===== config.mk =====
export PLATFORM = ihp-sg13g2
export DESIGN_NAME = mem_port_arbiter_flat
export DESIGN_NICKNAME = d
export VERILOG_FILES = /design/src/rtl/mem_port_arbiter_pkg.sv /design/src/rtl/mem_port_arbiter_if.sv /design/src/rtl/mem_port_arbiter_rr_grant2.sv /design/src/rtl/mem_port_arbiter.sv /design/src/flat_wrapper.sv
export SDC_FILE = /design/constraint.sdc
export NUM_CORES = 1
export LEC_CHECK = 0
export BUFFER_PORTS_ARGS = -buffer_cell sg13g2_buf_2
export CORE_MARGIN = 18
export CORE_UTILIZATION = 49
export CTS_CLUSTER_SIZE = 5
export DETAILED_ROUTE_END_ITERATION = 16
export GPL_ROUTABILITY_DRIVEN = 0
export HOLD_SLACK_MARGIN = 0.1
export PLACE_DENSITY = 0.82
export SLEW_MARGIN = 10
export SYNTH_ARGS = -nofsm -noshare
export SYNTH_HDL_FRONTEND = slang
export SYNTH_SLANG_ARGS = --single-unit

===== constraint.sdc =====
create_clock -name clk -period 1.31 [get_ports clk]
set_input_delay 0.0655 -clock clk [delete_from_list [all_inputs] [get_ports clk]]
set_output_delay 0.0655 -clock clk [all_outputs]
set_load 0.1 [all_outputs]

===== src/rtl/mem_port_arbiter_pkg.sv =====
// Shared types and constants for the fetch/data memory port arbiter.
// Imported by the arbiter, its picker and the memory bus interface.
package mem_port_arbiter_pkg;

  typedef enum logic [1:0] {
    IDLE  = 2'd0,
    IBUSY = 2'd1,
    DBUSY = 2'd2
  } state_e;

  localparam logic GR_I = 1'b0;
  localparam logic GR_D = 1'b1;

  localparam logic [1:0] MS_BYTE = 2'b00;
  localparam logic [1:0] MS_HALF = 2'b01;
  localparam logic [1:0] MS_WORD = 2'b10;

endpackage


===== src/rtl/mem_port_arbiter_if.sv =====
// External memory bus: arbiter is master, memory model is slave.
// Request side is registered in the master; ack is a 1-cycle pulse.
interface mem_port_arbiter_if #(
  parameter int ADDR_W = 32,
  parameter int DATA_W = 32
);
  logic              xo_req;
  logic              xo_write;
  logic [1:0]        xo_size;
  logic [ADDR_W-1:0] xo_addr;
  logic [DATA_W-1:0] xo_wdata;
  logic [DATA_W-1:0] xi_rdata;
  logic              xi_ack;

  modport master (
    output xo_req, xo_write, xo_size,
    output xo_addr, xo_wdata,
    input  xi_rdata, xi_ack
  );

  modport slave (
    input  xo_req, xo_write, xo_size,
    input  xo_addr, xo_wdata,
    output xi_rdata, xi_ack
  );
endinterface


===== src/rtl/mem_port_arbiter_rr_grant2.sv =====
// Two-requester alternating picker with a last-grant flop.
// Ties go to the side that did not win last time.
module rr_grant2
  import mem_port_arbiter_pkg::*;
(
  input  logic clk,
  input  logic rst_n,
  input  logic en_i,
  input  logic req_i_i,
  input  logic req_d_i,
  output logic vld_o,
  output logic gnt_o
);
  logic last_q;

  assign vld_o = req_i_i | req_d_i;

  always_comb begin
    gnt_o = GR_I;
    unique case (1'b1)
      req_i_i & req_d_i:  gnt_o = ~last_q;
      req_d_i & ~req_i_i: gnt_o = GR_D;
      default:            gnt_o = GR_I;
    endcase
  end

  always_ff @(posedge clk or negedge rst_n) begin
    if (!rst_n) begin
      last_q <= GR_I;
    end else if (en_i && vld_o) begin
      last_q <= gnt_o;
    end
  end
endmodule


===== src/rtl/mem_port_arbiter.sv =====
// Shares one external memory port between fetch and the MEM stage.
// Registered bus outputs; done pulses the cycle after the ack edge.
module mem_port_arbiter
  import mem_port_arbiter_pkg::*;
#(
  parameter int ADDR_W = 32,
  parameter int DATA_W = 32
) (
  input  logic              clk,
  input  logic              reset_x,
  input  logic              Fi_req,
  input  logic [ADDR_W-1:0] Fi_addr,
  input  logic              Fi_flush,
  input  logic              Mi_memReq,
  input  logic              Mi_memWrite,
  input  logic [1:0]        Mi_memSize,
  input  logic [ADDR_W-1:0] Mi_addr,
  input  logic [DATA_W-1:0] Mi_wdata,
  output logic [DATA_W-1:0] Fo_rdata,
  output logic              Fo_done,
  output logic              Fo_stall,
  output logic [DATA_W-1:0] Mo_rdata,
  output logic              Mo_done,
  output logic              Mo_stall,
  mem_port_arbiter_if.master bus
);
  state_e            state_q;
  logic              drop_q;
  logic              req_q;
  logic              wr_q;
  logic [1:0]        sz_q;
  logic [ADDR_W-1:0] addr_q;
  logic [DATA_W-1:0] wdata_q;
  logic [DATA_W-1:0] frd_q;
  logic [DATA_W-1:0] mrd_q;
  logic              fdone_q;
  logic              mdone_q;

  logic idle;
  logic f_req;
  logic m_req;
  logic gnt_vld;
  logic gnt;

  assign idle = (state_q == IDLE);
  // A requester still holds req during its done cycle; mask it then.
  assign f_req = Fi_req & ~Fi_flush & ~fdone_q;
  assign m_req = Mi_memReq & ~mdone_q;

  rr_grant2 u_rr (
    .clk     (clk),
    .rst_n   (reset_x),
    .en_i    (idle),
    .req_i_i (f_req),
    .req_d_i (m_req),
    .vld_o   (gnt_vld),
    .gnt_o   (gnt)
  );

  always_ff @(posedge clk or negedge reset_x) begin
    if (!reset_x) begin
      state_q <= IDLE;
      drop_q  <= 1'b0;
      req_q   <= 1'b0;
      wr_q    <= 1'b0;
      sz_q    <= 2'b00;
      addr_q  <= '0;
      wdata_q <= '0;
      frd_q   <= '0;
      mrd_q   <= '0;
      fdone_q <= 1'b0;
      mdone_q <= 1'b0;
    end else begin
      fdone_q <= 1'b0;
      mdone_q <= 1'b0;
      unique case (state_q)
        IDLE: begin
          if (gnt_vld) begin
            req_q <= 1'b1;
            if (gnt == GR_D) begin
              state_q <= DBUSY;
              wr_q    <= Mi_memWrite;
              sz_q    <= Mi_memSize;
              addr_q  <= Mi_addr;
              wdata_q <= Mi_wdata;
            end else begin
              state_q <= IBUSY;
              wr_q    <= 1'b0;
              sz_q    <= MS_WORD;
              addr_q  <= Fi_addr;
              wdata_q <= '0;
            end
          end
        end
        IBUSY: begin
          if (bus.xi_ack) begin
            req_q   <= 1'b0;
            state_q <= IDLE;
            frd_q   <= bus.xi_rdata;
            fdone_q <= ~(drop_q | Fi_flush);
            drop_q  <= 1'b0;
          end else if (Fi_flush) begin
            drop_q <= 1'b1;
          end
        end
        DBUSY: begin
          if (bus.xi_ack) begin
            req_q   <= 1'b0;
            state_q <= IDLE;
            mdone_q <= 1'b1;
            if (!wr_q) mrd_q <= bus.xi_rdata;
          end
        end
        default: state_q <= IDLE;
      endcase
    end
  end

  assign bus.xo_req   = req_q;
  assign bus.xo_write = wr_q;
  assign bus.xo_size  = sz_q;
  assign bus.xo_addr  = addr_q;
  assign bus.xo_wdata = wdata_q;

  assign Fo_rdata = frd_q;
  assign Fo_done  = fdone_q;
  assign Mo_rdata = mrd_q;
  assign Mo_done  = mdone_q;
  assign Fo_stall = Fi_req & ~fdone_q;
  assign Mo_stall = Mi_memReq & ~mdone_q;
endmodule

===== src/flat_wrapper.sv =====
// flat-port wrapper written by rule: the top's interface ports become plain ports
module mem_port_arbiter_flat import mem_port_arbiter_pkg::*;
#(
  parameter int ADDR_W = 32,
  parameter int DATA_W = 32
)
  (clk, reset_x, Fi_req, Fi_addr, Fi_flush, Mi_memReq, Mi_memWrite, Mi_memSize, Mi_addr, Mi_wdata, Fo_rdata, Fo_done, Fo_stall, Mo_rdata, Mo_done, Mo_stall, bus_xo_req, bus_xo_write, bus_xo_size, bus_xo_addr, bus_xo_wdata, bus_xi_rdata, bus_xi_ack);
  mem_port_arbiter_if #(.ADDR_W(ADDR_W), .DATA_W(DATA_W)) bus_i ();
  input  logic clk;
  input  logic reset_x;
  input  logic Fi_req;
  input  logic [ADDR_W-1:0] Fi_addr;
  input  logic Fi_flush;
  input  logic Mi_memReq;
  input  logic Mi_memWrite;
  input  logic [1:0] Mi_memSize;
  input  logic [ADDR_W-1:0] Mi_addr;
  input  logic [DATA_W-1:0] Mi_wdata;
  output logic [DATA_W-1:0] Fo_rdata;
  output logic Fo_done;
  output logic Fo_stall;
  output logic [DATA_W-1:0] Mo_rdata;
  output logic Mo_done;
  output logic Mo_stall;
  output wire logic [$bits(bus_i.xo_req)-1:0] bus_xo_req;
  output wire logic [$bits(bus_i.xo_write)-1:0] bus_xo_write;
  output wire logic [$bits(bus_i.xo_size)-1:0] bus_xo_size;
  output wire logic [$bits(bus_i.xo_addr)-1:0] bus_xo_addr;
  output wire logic [$bits(bus_i.xo_wdata)-1:0] bus_xo_wdata;
  input wire logic [$bits(bus_i.xi_rdata)-1:0] bus_xi_rdata;
  input wire logic [$bits(bus_i.xi_ack)-1:0] bus_xi_ack;
  assign bus_xo_req = bus_i.xo_req;
  assign bus_xo_write = bus_i.xo_write;
  assign bus_xo_size = bus_i.xo_size;
  assign bus_xo_addr = bus_i.xo_addr;
  assign bus_xo_wdata = bus_i.xo_wdata;
  assign bus_i.xi_rdata = bus_xi_rdata;
  assign bus_i.xi_ack = bus_xi_ack;
  mem_port_arbiter #(.ADDR_W(ADDR_W), .DATA_W(DATA_W)) u_core (.clk(clk), .reset_x(reset_x), .Fi_req(Fi_req), .Fi_addr(Fi_addr), .Fi_flush(Fi_flush), .Mi_memReq(Mi_memReq), .Mi_memWrite(Mi_memWrite), .Mi_memSize(Mi_memSize), .Mi_addr(Mi_addr), .Mi_wdata(Mi_wdata), .Fo_rdata(Fo_rdata), .Fo_done(Fo_done), .Fo_stall(Fo_stall), .Mo_rdata(Mo_rdata), .Mo_done(Mo_done), .Mo_stall(Mo_stall), .bus(bus_i));
endmodule

==> flow_summary.json, run 1 <==
{
  "clk_latency_ps": 370,
  "min_period_ps": 1200,
  "initial_core_util_pct": 50.6,
  "ys_top_cells_by_area": "dfrbpq_1, mux2_1, o21ai_1, nand3_1, buf_8",
  "ant_nets": 0,
  "cts_max_path_buffers": 3,
  "cts_root_buffer": "buf_8",
  "post_drt_wl_per_cell_um": 34.9,
  "area_growth_pct": 59.6,
  "arrival_ps": 1420,
  "first_global_vias": 5562,
  "viasPerCell": 5.89,
  "io_pins": 273,
  "cts_tree": "done",
  "synth_area_leader_cell": "dfrbpq_1",
  "synth_top_area_share_pct": 63.1,
  "synth-warning-count": 1,
  "critical_path.slowest_cell": "dfrbpq_1",
  "multi_input_area_um2": 3220,
  "final_cells": 932,
  "dieArea_um2": 33800,
  "hold_violations": 0,
  "grtUsageTotal_pct": 12.6,
  "routed_wirelength_um": 32500,
  "end_kind": "flip-flop",
  "diodes": 0,
  "tap_cells": 0,
  "path_clk_slew_ps": 30,
  "grt_first_pass_wirelength_um": 46700,
  "power_density_nw_per_um2": 1540,
  "nFillCells": 634,
  "finalCritPeriodShare_pct": 91.5,
  "cts_inserted_buffers": 49,
  "cpPeakStageDelay_ps": 220,
  "core_um2": 21200,
  "synth_area_per_cell_um2": 24.9,
  "path_cells": "nor2_1 > buf_1 > buf_1 > buf_1 > nand3_1 > o21ai_1",
  "first_pass_iters": 4,
  "violations": "max-fanout violations",
  "layout.nets": 1060,
  "antenna_found_initial": 0,
  "maxCapViolCount": 0,
  "path_class": "flip-flop to flip-flop",
  "hold_path_class": "input pin to flip-flop",
  "synth.distinct_cells": 22,
  "max_freq_mhz": 834,
  "crit_top_cell": "buf_1",
  "synth_nets": 568,
  "clock_sinks": 138,
  "tightest_slew_ps": 241,
  "start_kind": "flip-flop",
  "htreeDepth": 5,
  "fin_skew_ps": 6.05,
  "cp_max_fo": 8,
  "relSlewSlack_pct": 90.4,
  "regToRegSetupSlack_ps": 110,
  "cp_data_required_time_ps": 1530,
  "grt_max_degree": 17,
  "drc": 0,
  "ys_seq_area_share_pct": 63.1,
  "die_h_um": 184,
  "tns_ps": 0,
  "syn_inst": 431,
  "netlist_area_um2": 10700,
  "dr.first_iter.drc_count": 393,
  "die_w_um": 184,
  "overflow": 0,
  "total_power_w": 0.0263,
  "status": "finished with violations",
  "setup_ws_ps": 111,
  "seq_area_um2": 6760,
  "finalMaxSlewViolations": 0,
  "drv_fanout": 1,
  "setup_viol": 0,
  "rsz0062_at_grt": "false",
  "row_count": 38,
  "ir_worst_vdd_v": 0.00956,
  "p_leak_nw": 469,
  "hpwlAfterDp_um": 20200,
  "io_buffer_count": 272,
  "pre_cts_slack_ps": 96.3,
  "vias": 5488,
  "ys_ff_latch": 138,
  "drive_above_1_share_pct": 38.2,
  "place_inst": 738
}
per-layer routing:
metal,track usage [%],vias to the layer above,routed length [µm]
Metal2,34.8,2675,18500
Metal3,16.6,213,12300
Metal5,0,-,0
Metal4,1.39,0,1660
Metal1,-,2600,-
area by class of cell:
cell class / instances / share of cell area, %
timing repair buffer: 469 / 31.1
inverter: 41 / 1.38
sequential: 138 / 39.6
clock inverter: 10 / 0.318
multi-input combinational: 224 / 18.8
clock buffer: 50 / 8.84
cells in the final DEF (no fill, tap or decap), drive strengths merged, types with 2 or more instances in the layout:
| cell type | Yosys | final |
|---|---|---|
| o21ai | 37 | 37 |
| inv | 41 | 51 |
| and2 | 3 | 3 |
| buf | 28 | 385 |
| a21o | 2 | 2 |
| nand3 | 35 | 35 |
| dfrbpq | 138 | 138 |
| nand2b | 3 | 3 |
| dlygate4sd3 | 0 | 134 |
| mux2 | 128 | 128 |
| nor2 | 2 | 2 |
| a21oi | 6 | 6 |
| nand2 | 4 | 4 |
cells by family (layout without fill, tap and decap cells):
kind of cell | after synthesis | after routing | share of synthesized area (%)
and+or+nand+nor | 50 | 50 | 4.22
buffers and inverters | 69 | 570 | 6.88
AOI/OAI and AO/OA | 46 | 46 | 4.03
muxes | 128 | 128 | 21.8
DFF | 138 | 138 | 63.1
sequential cells by signal, indices dropped and copies added (netlist names):
| name | cells |
|---|---|
| u_core.Mo_rdata | 32 |
| u_core.bus.xo_wdata | 32 |
| u_core.bus.xo_req | 1 |
| u_core.state_q | 2 |
| u_core.drop_q | 1 |
| u_core.bus.xo_addr | 32 |
| u_core.Mo_done | 1 |
| u_core.Fo_done | 1 |
| u_core.u_rr.last_q | 1 |
| u_core.bus.xo_size | 2 |
| u_core.bus.xo_write | 1 |
| u_core.Fo_rdata | 32 |
final timing paths:
kind / end / from / depth (start not counted)
max reg2reg: u_core.bus.xo_wdata[24] / u_core.state_q[1] / 6
min reg2reg: u_core.bus.xo_size[1] / u_core.bus.xo_size[1] / 2
min in group asynchronous: u_core.state_q[1] / reset_x / 2
max: u_core.bus.xo_wdata[24] / u_core.state_q[1] / 6
min: u_core.state_q[0] / Fi_req / 6
max in group asynchronous: u_core.bus.xo_wdata[18] / reset_x / 3
cell usage after synthesis:
cell      number
a21o_1         2
a21oi_1        5
buf_16         2
inv_1         41
mux2_2         6
nand2b_1       2
dfrbpq_1     138
nand2_1        4
nor2_1         2
buf_8         13
a22oi_1        1
a21oi_2        1
mux2_1       122
nor2b_1        1
nand2b_2       1
and2_1         3
nor3_1         1
o21ai_1       37
buf_1          1
and3_1         1
nand3_1       35
buf_2         12
worst max-delay path: cells and delay by family (launching register included):
kind                   cells  cell delay (ps)
AND/OR/NAND/NOR            2              220
buffers and inverters      3              540
flip-flops                 1              220
AO/OA/AOI/OAI              1               70
metrics by stage:
step	util [%]	hold WS [ps]	instance area (µm²)
final	80.8	125	17100
after global routing	80.8	122	17100
after CTS	80.7	122	17100
after detailed placement	63.0	223	13300
after global placement	63.0	223	13300
after floorplan	-	124	10700
power by group:
group / switching, W / internal (W)
clock network: 0.00157 / 0.00365
registers: 0.000796 / 0.00850
logic: 0.00872 / 0.00308
what timing repair did:
action | CTS | global route
gates resized for setup | 0 | 5
hold endpoints to repair | 137 | 0
setup buffers | 0 | 0
setup endpoints to repair | 0 | 9
hold buffers | 134 | 0
Note: power is estimated with default switching activity, not from simulation.
==> run 2: changes to the inputs <==
Settings changed: ABC_AREA set to 1, CORE_UTILIZATION 49 to 50, HOLD_SLACK_MARGIN 0.1 to 0.06.
==> run 2 against run 1 <==
Net effect:
- the run still ends with max-fanout violations unresolved
- combinational power down 8%
- cell count grew 30%
- clock-buffer cell count down 1
- sequential share of layout area fell by 1.2 points
- highest routed layer is now Metal5
- clock power is essentially flat
==> flow_summary.json, run 2 <==
{
  "status": "finished with violations",
  "violations": "max-fanout violations",
  "r2r-end": "u_core.bus.xo_addr[24]",
  "regToRegSetupSlack_ps": 100,
  "nFillCells": 739,
  "place_inst": 1020,
  "clk_latency_ps": 380,
  "die_h_um": 186,
  "die_w_um": 186,
  "ys_top_cells_by_area": "dfrbpq_1, nand2_1, inv_1, o21ai_1, nand3_1",
  "viasPerCell": 5.86,
  "io_buffer_count": 272,
  "power_density_nw_per_um2": 1430,
  "crit_top_cell": "nand3_1",
  "cp_data_required_time_ps": 1560,
  "routed_wirelength_um": 37300,
  "tap_cells": 0,
  "ant_nets": 0,
  "cts_root_buffer": "buf_8",
  "ys_ff_latch": 138,
  "drv_fanout": 1,
  "start_kind": "flip-flop",
  "crit_path_end": "u_core.bus.xo_addr[24]",
  "rsz0062_at_grt": "false",
  "hold_path_class": "input pin to async pin",
  "min_period_ps": 1210,
  "layout.nets": 1343,
  "synth_commonest_cells": "nand2_1, dfrbpq_1, inv_1",
  "netlist_area_um2": 11300,
  "ys_seq_area_share_pct": 59.7,
  "synth_top_area_share_pct": 59.7,
  "vias": 7114,
  "drive_above_1_share_pct": 29.4,
  "finalMaxSlewViolations": 0,
  "r2r_cells": 8,
  "path_cells": "nor2_2 > nand3_1 > buf_2 > buf_2 > buf_1 > nand3_1 > nand3_1 > nand2_1",
  "cts_inserted_buffers": 49,
  "first_global_vias": 6955,
  "wl_metal2_um": 18500,
  "crit_path_start": "u_core.Fo_done",
  "crit_buf_inv": 3,
  "first_pass_iters": 5,
  "clock_sinks": 138,
  "arrival_ps": 1470,
  "synth-warning-count": 1,
  "dr_wl_metal3_um": 15300,
  "final_cells": 1214,
  "path_clk_slew_ps": 30,
  "initial_core_util_pct": 51.1,
  "cts_max_path_buffers": 3,
  "diodes": 0,
  "reg2reg_from": "u_core.Fo_done",
  "syn_inst": 699,
  "drc": 0,
  "maxCapViolCount": 0,
  "p_leak_nw": 484,
  "hold_violations": 0,
  "end_kind": "flip-flop",
  "fin_skew_ps": 23.4,
  "cpPeakStageDelay_ps": 180,
  "ir_worst_vdd_v": 0.0268,
  "synth_nets": 836,
  "pre_cts_slack_ps": 174,
  "dieArea_um2": 34800,
  "synth_area_per_cell_um2": 16.2,
  "hpwlAfterDp_um": 21200,
  "most-common-layout-cells": "buf_2, nand2_1, inv_1",
  "io_pins": 273,
  "critical_path.slowest_cell": "dfrbpq_2",
  "grt_max_degree": 17,
  "grt_first_pass_wirelength_um": 54300,
  "ctsResizeCount": 0,
  "core_um2": 22100,
  "tightest_slew_ps": 257,
  "relSlewSlack_pct": 89.7,
  "setup_viol": 0,
  "yosysMostFrequentCell": "nand2_1",
  "cts_tree": "done",
  "synth.distinct_cells": 20,
  "area_growth_pct": 55.6,
  "yosys_most_used_dff": "dfrbpq_1",
  "total_power_w": 0.0251,
  "row_count": 39,
  "synth_area_leader_cell": "dfrbpq_1",
  "cp_max_fo": 8,
  "htreeDepth": 5,
  "overflow": 0,
  "grtUsageTotal_pct": 14.2,
  "path_delay_family": "simple AND/OR/NAND/NOR gates",
  "dr.first_iter.drc_count": 659,
  "crit_cells": 8,
  "max_freq_mhz": 825,
  "metal4_length_um": 3450,
  "post_drt_wl_per_cell_um": 30.7,
  "setup_ws_ps": 97.3,
  "layout_commonest_cell": "buf_2",
  "antenna_found_initial": 0,
  "finalCritPeriodShare_pct": 92.6,
  "path_class": "flip-flop to flip-flop"
}
## run 2: what timing repair did
action	in CTS	in global routing
endpoints found under the setup margin	0	1
setup buffers	0	0
hold buffers	135	0
hold endpoints to repair	136	0
## run 2: cells by family after synthesis
| logic type | after synthesis | share of synthesized area, % |
|---|---|---|
| flip-flops | 138 | 59.7 |
| buffers and inverters | 180 | 12.8 |
| AO/OA/AOI/OAI | 105 | 8.41 |
| AND/OR/NAND/NOR | 276 | 19.1 |
## run 2: final cells by class
| cell class | count | area, µm² | area share (%) |
|---|---|---|---|
| multi-input combinational | 381 | 3140 | 17.8 |
| inverter | 140 | 778 | 4.42 |
| sequential | 138 | 6760 | 38.4 |
| clock buffer | 49 | 1500 | 8.54 |
| clock inverter | 10 | 54.4 | 0.309 |
| timing repair buffer | 496 | 5380 | 30.5 |
## run 2: per-stage QoR
step	utilization (%)	setup TNS, ps	hold slack (ps)	area [µm²]
after floorplan	-	-4150	124	11400
final	79.5	0	102	17600
after detailed placement	62.5	0	206	13900
after global placement	62.5	0	207	13900
after CTS	79.5	0	82.1	17600
after global routing	79.5	0	94.4	17600
## run 2: routing by layer
layer / share of wire, % / global-route usage [%] / vias to the layer above
Metal5: 0.13 / 0 / -
Metal4: 9.2 / 2.36 / 8
Metal3: 41 / 20.2 / 473
Metal2: 50 / 36.2 / 3353
Metal1: - / - / 3280
## run 2: worst min-delay path by stage
| stage | to | cells after the start |
|---|---|---|
| floorplan | u_core.Fo_done | 1 |
| global placement | u_core.Fo_done | 2 |
| detailed placement | u_core.Fo_done | 2 |
| CTS | u_core.state_q[0] | 5 |
| global route | u_core.Mo_rdata[24] | 2 |
| finish | u_core.Fo_rdata[23] | 2 |
## run 2: where the power goes
| group | switching (W) | internal [W] |
|---|---|---|
| clock network | 0.00160 | 0.00364 |
| logic | 0.00865 | 0.00216 |
| registers | 0.000752 | 0.00834 |
==> run 3: changes to the inputs <==
Settings changed: ABC_AREA 1 to not set, CORE_UTILIZATION 50 to 49, SYNTH_HIERARCHICAL set to 1.
==> run 3 against run 2 <==
Net effect:
- the run still ends with max-fanout violations unresolved
- combinational power rose by 10%
- non-clock buffer count shrank 24
- first-iteration DRC count down 52%
- critical path depth fell by 1
==> flow_summary.json, run 3 <==
{
  "status": "finished with violations",
  "violations": "max-fanout violations",
  "hp-start": "Fi_req",
  "r2r-end": "u_core/bus.xo_wdata[21]",
  "drive_above_1_share_pct": 39.6,
  "min_to": "u_core/u_rr/last_q",
  "grt_first_pass_wirelength_um": 46400,
  "finalMaxSlewViolations": 0,
  "die_h_um": 184,
  "fin_skew_ps": 11.5,
  "row_count": 38,
  "finalCritPeriodShare_pct": 96.0,
  "fin_util_pct": 81.3,
  "synth-warning-count": 5,
  "wl_metal2_um": 17100,
  "cp_max_fo": 8,
  "vias": 5141,
  "arrival_ps": 1500,
  "clk_latency_ps": 370,
  "die_w_um": 184,
  "netlist_area_um2": 10700,
  "rsz0062_at_grt": "false",
  "dieArea_um2": 33900,
  "io_buffer_count": 272,
  "area_growth_pct": 60.3,
  "cts_inserted_buffers": 49,
  "hold_path_class": "input pin to flip-flop",
  "reg2reg_from": "u_core/Fo_done",
  "min_path_cells": 5,
  "synth_area_per_cell_um2": 27.5,
  "synth.distinct_cells": 23,
  "tap_cells": 0,
  "tightest_slew_ps": 243,
  "multi_input_area_um2": 3540,
  "nFillCells": 646,
  "start_kind": "flip-flop",
  "ys_top_cells_by_area": "dfrbpq_1, mux2_1, and2_1, buf_8, buf_16",
  "seq_area_um2": 6760,
  "max_freq_mhz": 796,
  "overflow": 0,
  "synth_top_area_share_pct": 63.0,
  "dr_wl_metal3_um": 13600,
  "ys_seq_area_share_pct": 63.0,
  "viasPerCell": 5.73,
  "initial_core_util_pct": 50.7,
  "core_um2": 21200,
  "most-common-layout-cells": "buf_2, mux2_1, dlygate4sd3_1, dfrbpq_1, buf_1",
  "layout.nets": 1026,
  "r2r_cells": 7,
  "ir_worst_vdd_v": 0.0109,
  "ys_ff_latch": 138,
  "min_period_ps": 1260,
  "first_global_vias": 5570,
  "grt_max_degree": 17,
  "dr.first_iter.drc_count": 314,
  "grtUsageTotal_pct": 12.5,
  "setup_viol": 0,
  "synth_area_leader_cell": "dfrbpq_1",
  "regToRegSetupSlack_ps": 50,
  "p_leak_nw": 462,
  "path_clk_slew_ps": 20,
  "relSlewSlack_pct": 90.3,
  "post_cts.repair.setup_buffers": 0,
  "yosysMostFrequentCell": "mux2_1",
  "clock_sinks": 138,
  "hpwlAfterDp_um": 20000,
  "maxCapViolCount": 0,
  "setup_ws_ps": 53.0,
  "tns_ps": 0,
  "end_kind": "flip-flop",
  "path_class": "flip-flop to flip-flop",
  "pre_cts_slack_ps": 74.1,
  "diodes": 0,
  "first_pass_iters": 4,
  "ant_nets": 0,
  "htreeDepth": 5,
  "synth_commonest_cells": "mux2_1, dfrbpq_1, and2_1",
  "synth_nets": 528,
  "cts_root_buffer": "buf_8",
  "layout_commonest_cell": "buf_2",
  "syn_inst": 391,
  "power_density_nw_per_um2": 1540,
  "cts_max_path_buffers": 3,
  "antenna_found_initial": 0,
  "drc": 0,
  "post_drt_wl_per_cell_um": 35.5,
  "cp_data_required_time_ps": 1560,
  "metal4_length_um": 1160,
  "yosys_most_used_dff": "dfrbpq_1",
  "drv_fanout": 1,
  "hold_violations": 0,
  "routed_wirelength_um": 31900,
  "io_pins": 273,
  "cts_tree": "done"
}
## run 3: cell types whose count changed after synthesis, sizes merged, moves of 34 or more
cell   delta
inv     -136
o21ai    -69
mux2    +163
nor2     -34
nand3    -67
nand2   -164
and2     +34
## run 3: where the power goes
| group | total, W | internal [W] | switching [W] |
|---|---|---|---|
| clock network | 0.00518 | 0.00364 | 0.00154 |
| registers | 0.00942 | 0.00858 | 0.000839 |
| logic | 0.0119 | 0.00315 | 0.00872 |
## run 3: layout make-up
type / count / share of cell area, %
flip-flops and latches: 138 / 39.3
clock inverters: 10 / 0.316
clock buffers: 49 / 8.74
repair buffers: 472 / 30.9
multi-input cells: 224 / 20.5
inverters: 4 / 0.211
## run 3: stage by stage
stage / cell area, µm² / hold WS (ps) / power (W) / std cells
after CTS: 17200 / 131 / 0.0263 / 897
after floorplan: 10800 / 124 / 0.0186 / 391
after global routing: 17200 / 150 / 0.0272 / 897
after global placement: 13400 / 219 / 0.0207 / 702
after detailed placement: 13400 / 213 / 0.0209 / 702
final: 17200 / 126 / 0.0265 / 897
## run 3: per-layer routing
metal / GRT usage [%] / share of wire (%)
Metal5: 0 / 0
Metal4: 1.19 / 3.6
Metal3: 18.6 / 43
Metal2: 31.9 / 54
## run 3: cell families (layout without fill, tap and decap cells)
family | after synthesis | after routing | share of synthesized area, %
muxes | 163 | 163 | 27.6
and+or+nand+nor | 52 | 52 | 4.41
buffers and inverters | 29 | 535 | 4.27
DFF | 138 | 138 | 63.0
AOI/OAI and AO/OA | 9 | 9 | 0.793
## run 3: critical path: stages, from the launching register on
cell and delay, ps:
dfrbpq_2 190, nor2b_2 30, nor2b_2 90, or2_1 140
nand2_1 90, buf_4 150, buf_1 230, mux2_1 220
## run 3: worst max-delay path by stage
stage | from | endpoint | slack (ps) | depth (start not counted)
after floorplan | u_core/Fo_done | u_core/bus.xo_size[0] | -280 | 8
after global placement | Fi_req | u_core/bus.xo_wdata[21] | 100 | 8
after detailed placement | Fi_req | u_core/bus.xo_wdata[26] | 70 | 8
after CTS | u_core/Fo_done | u_core/bus.xo_wdata[26] | 70 | 7
after global routing | u_core/Fo_done | u_core/bus.xo_addr[6] | 10 | 7
final | u_core/Fo_done | u_core/bus.xo_wdata[21] | 50 | 7
## run 3: what timing repair did
action | 4_1_cts | 5_1_grt
hold buffers | 136 | 0
resized for setup | 0 | 3
setup endpoints to repair | 0 | 15
endpoints found under the hold margin | 143 | 0
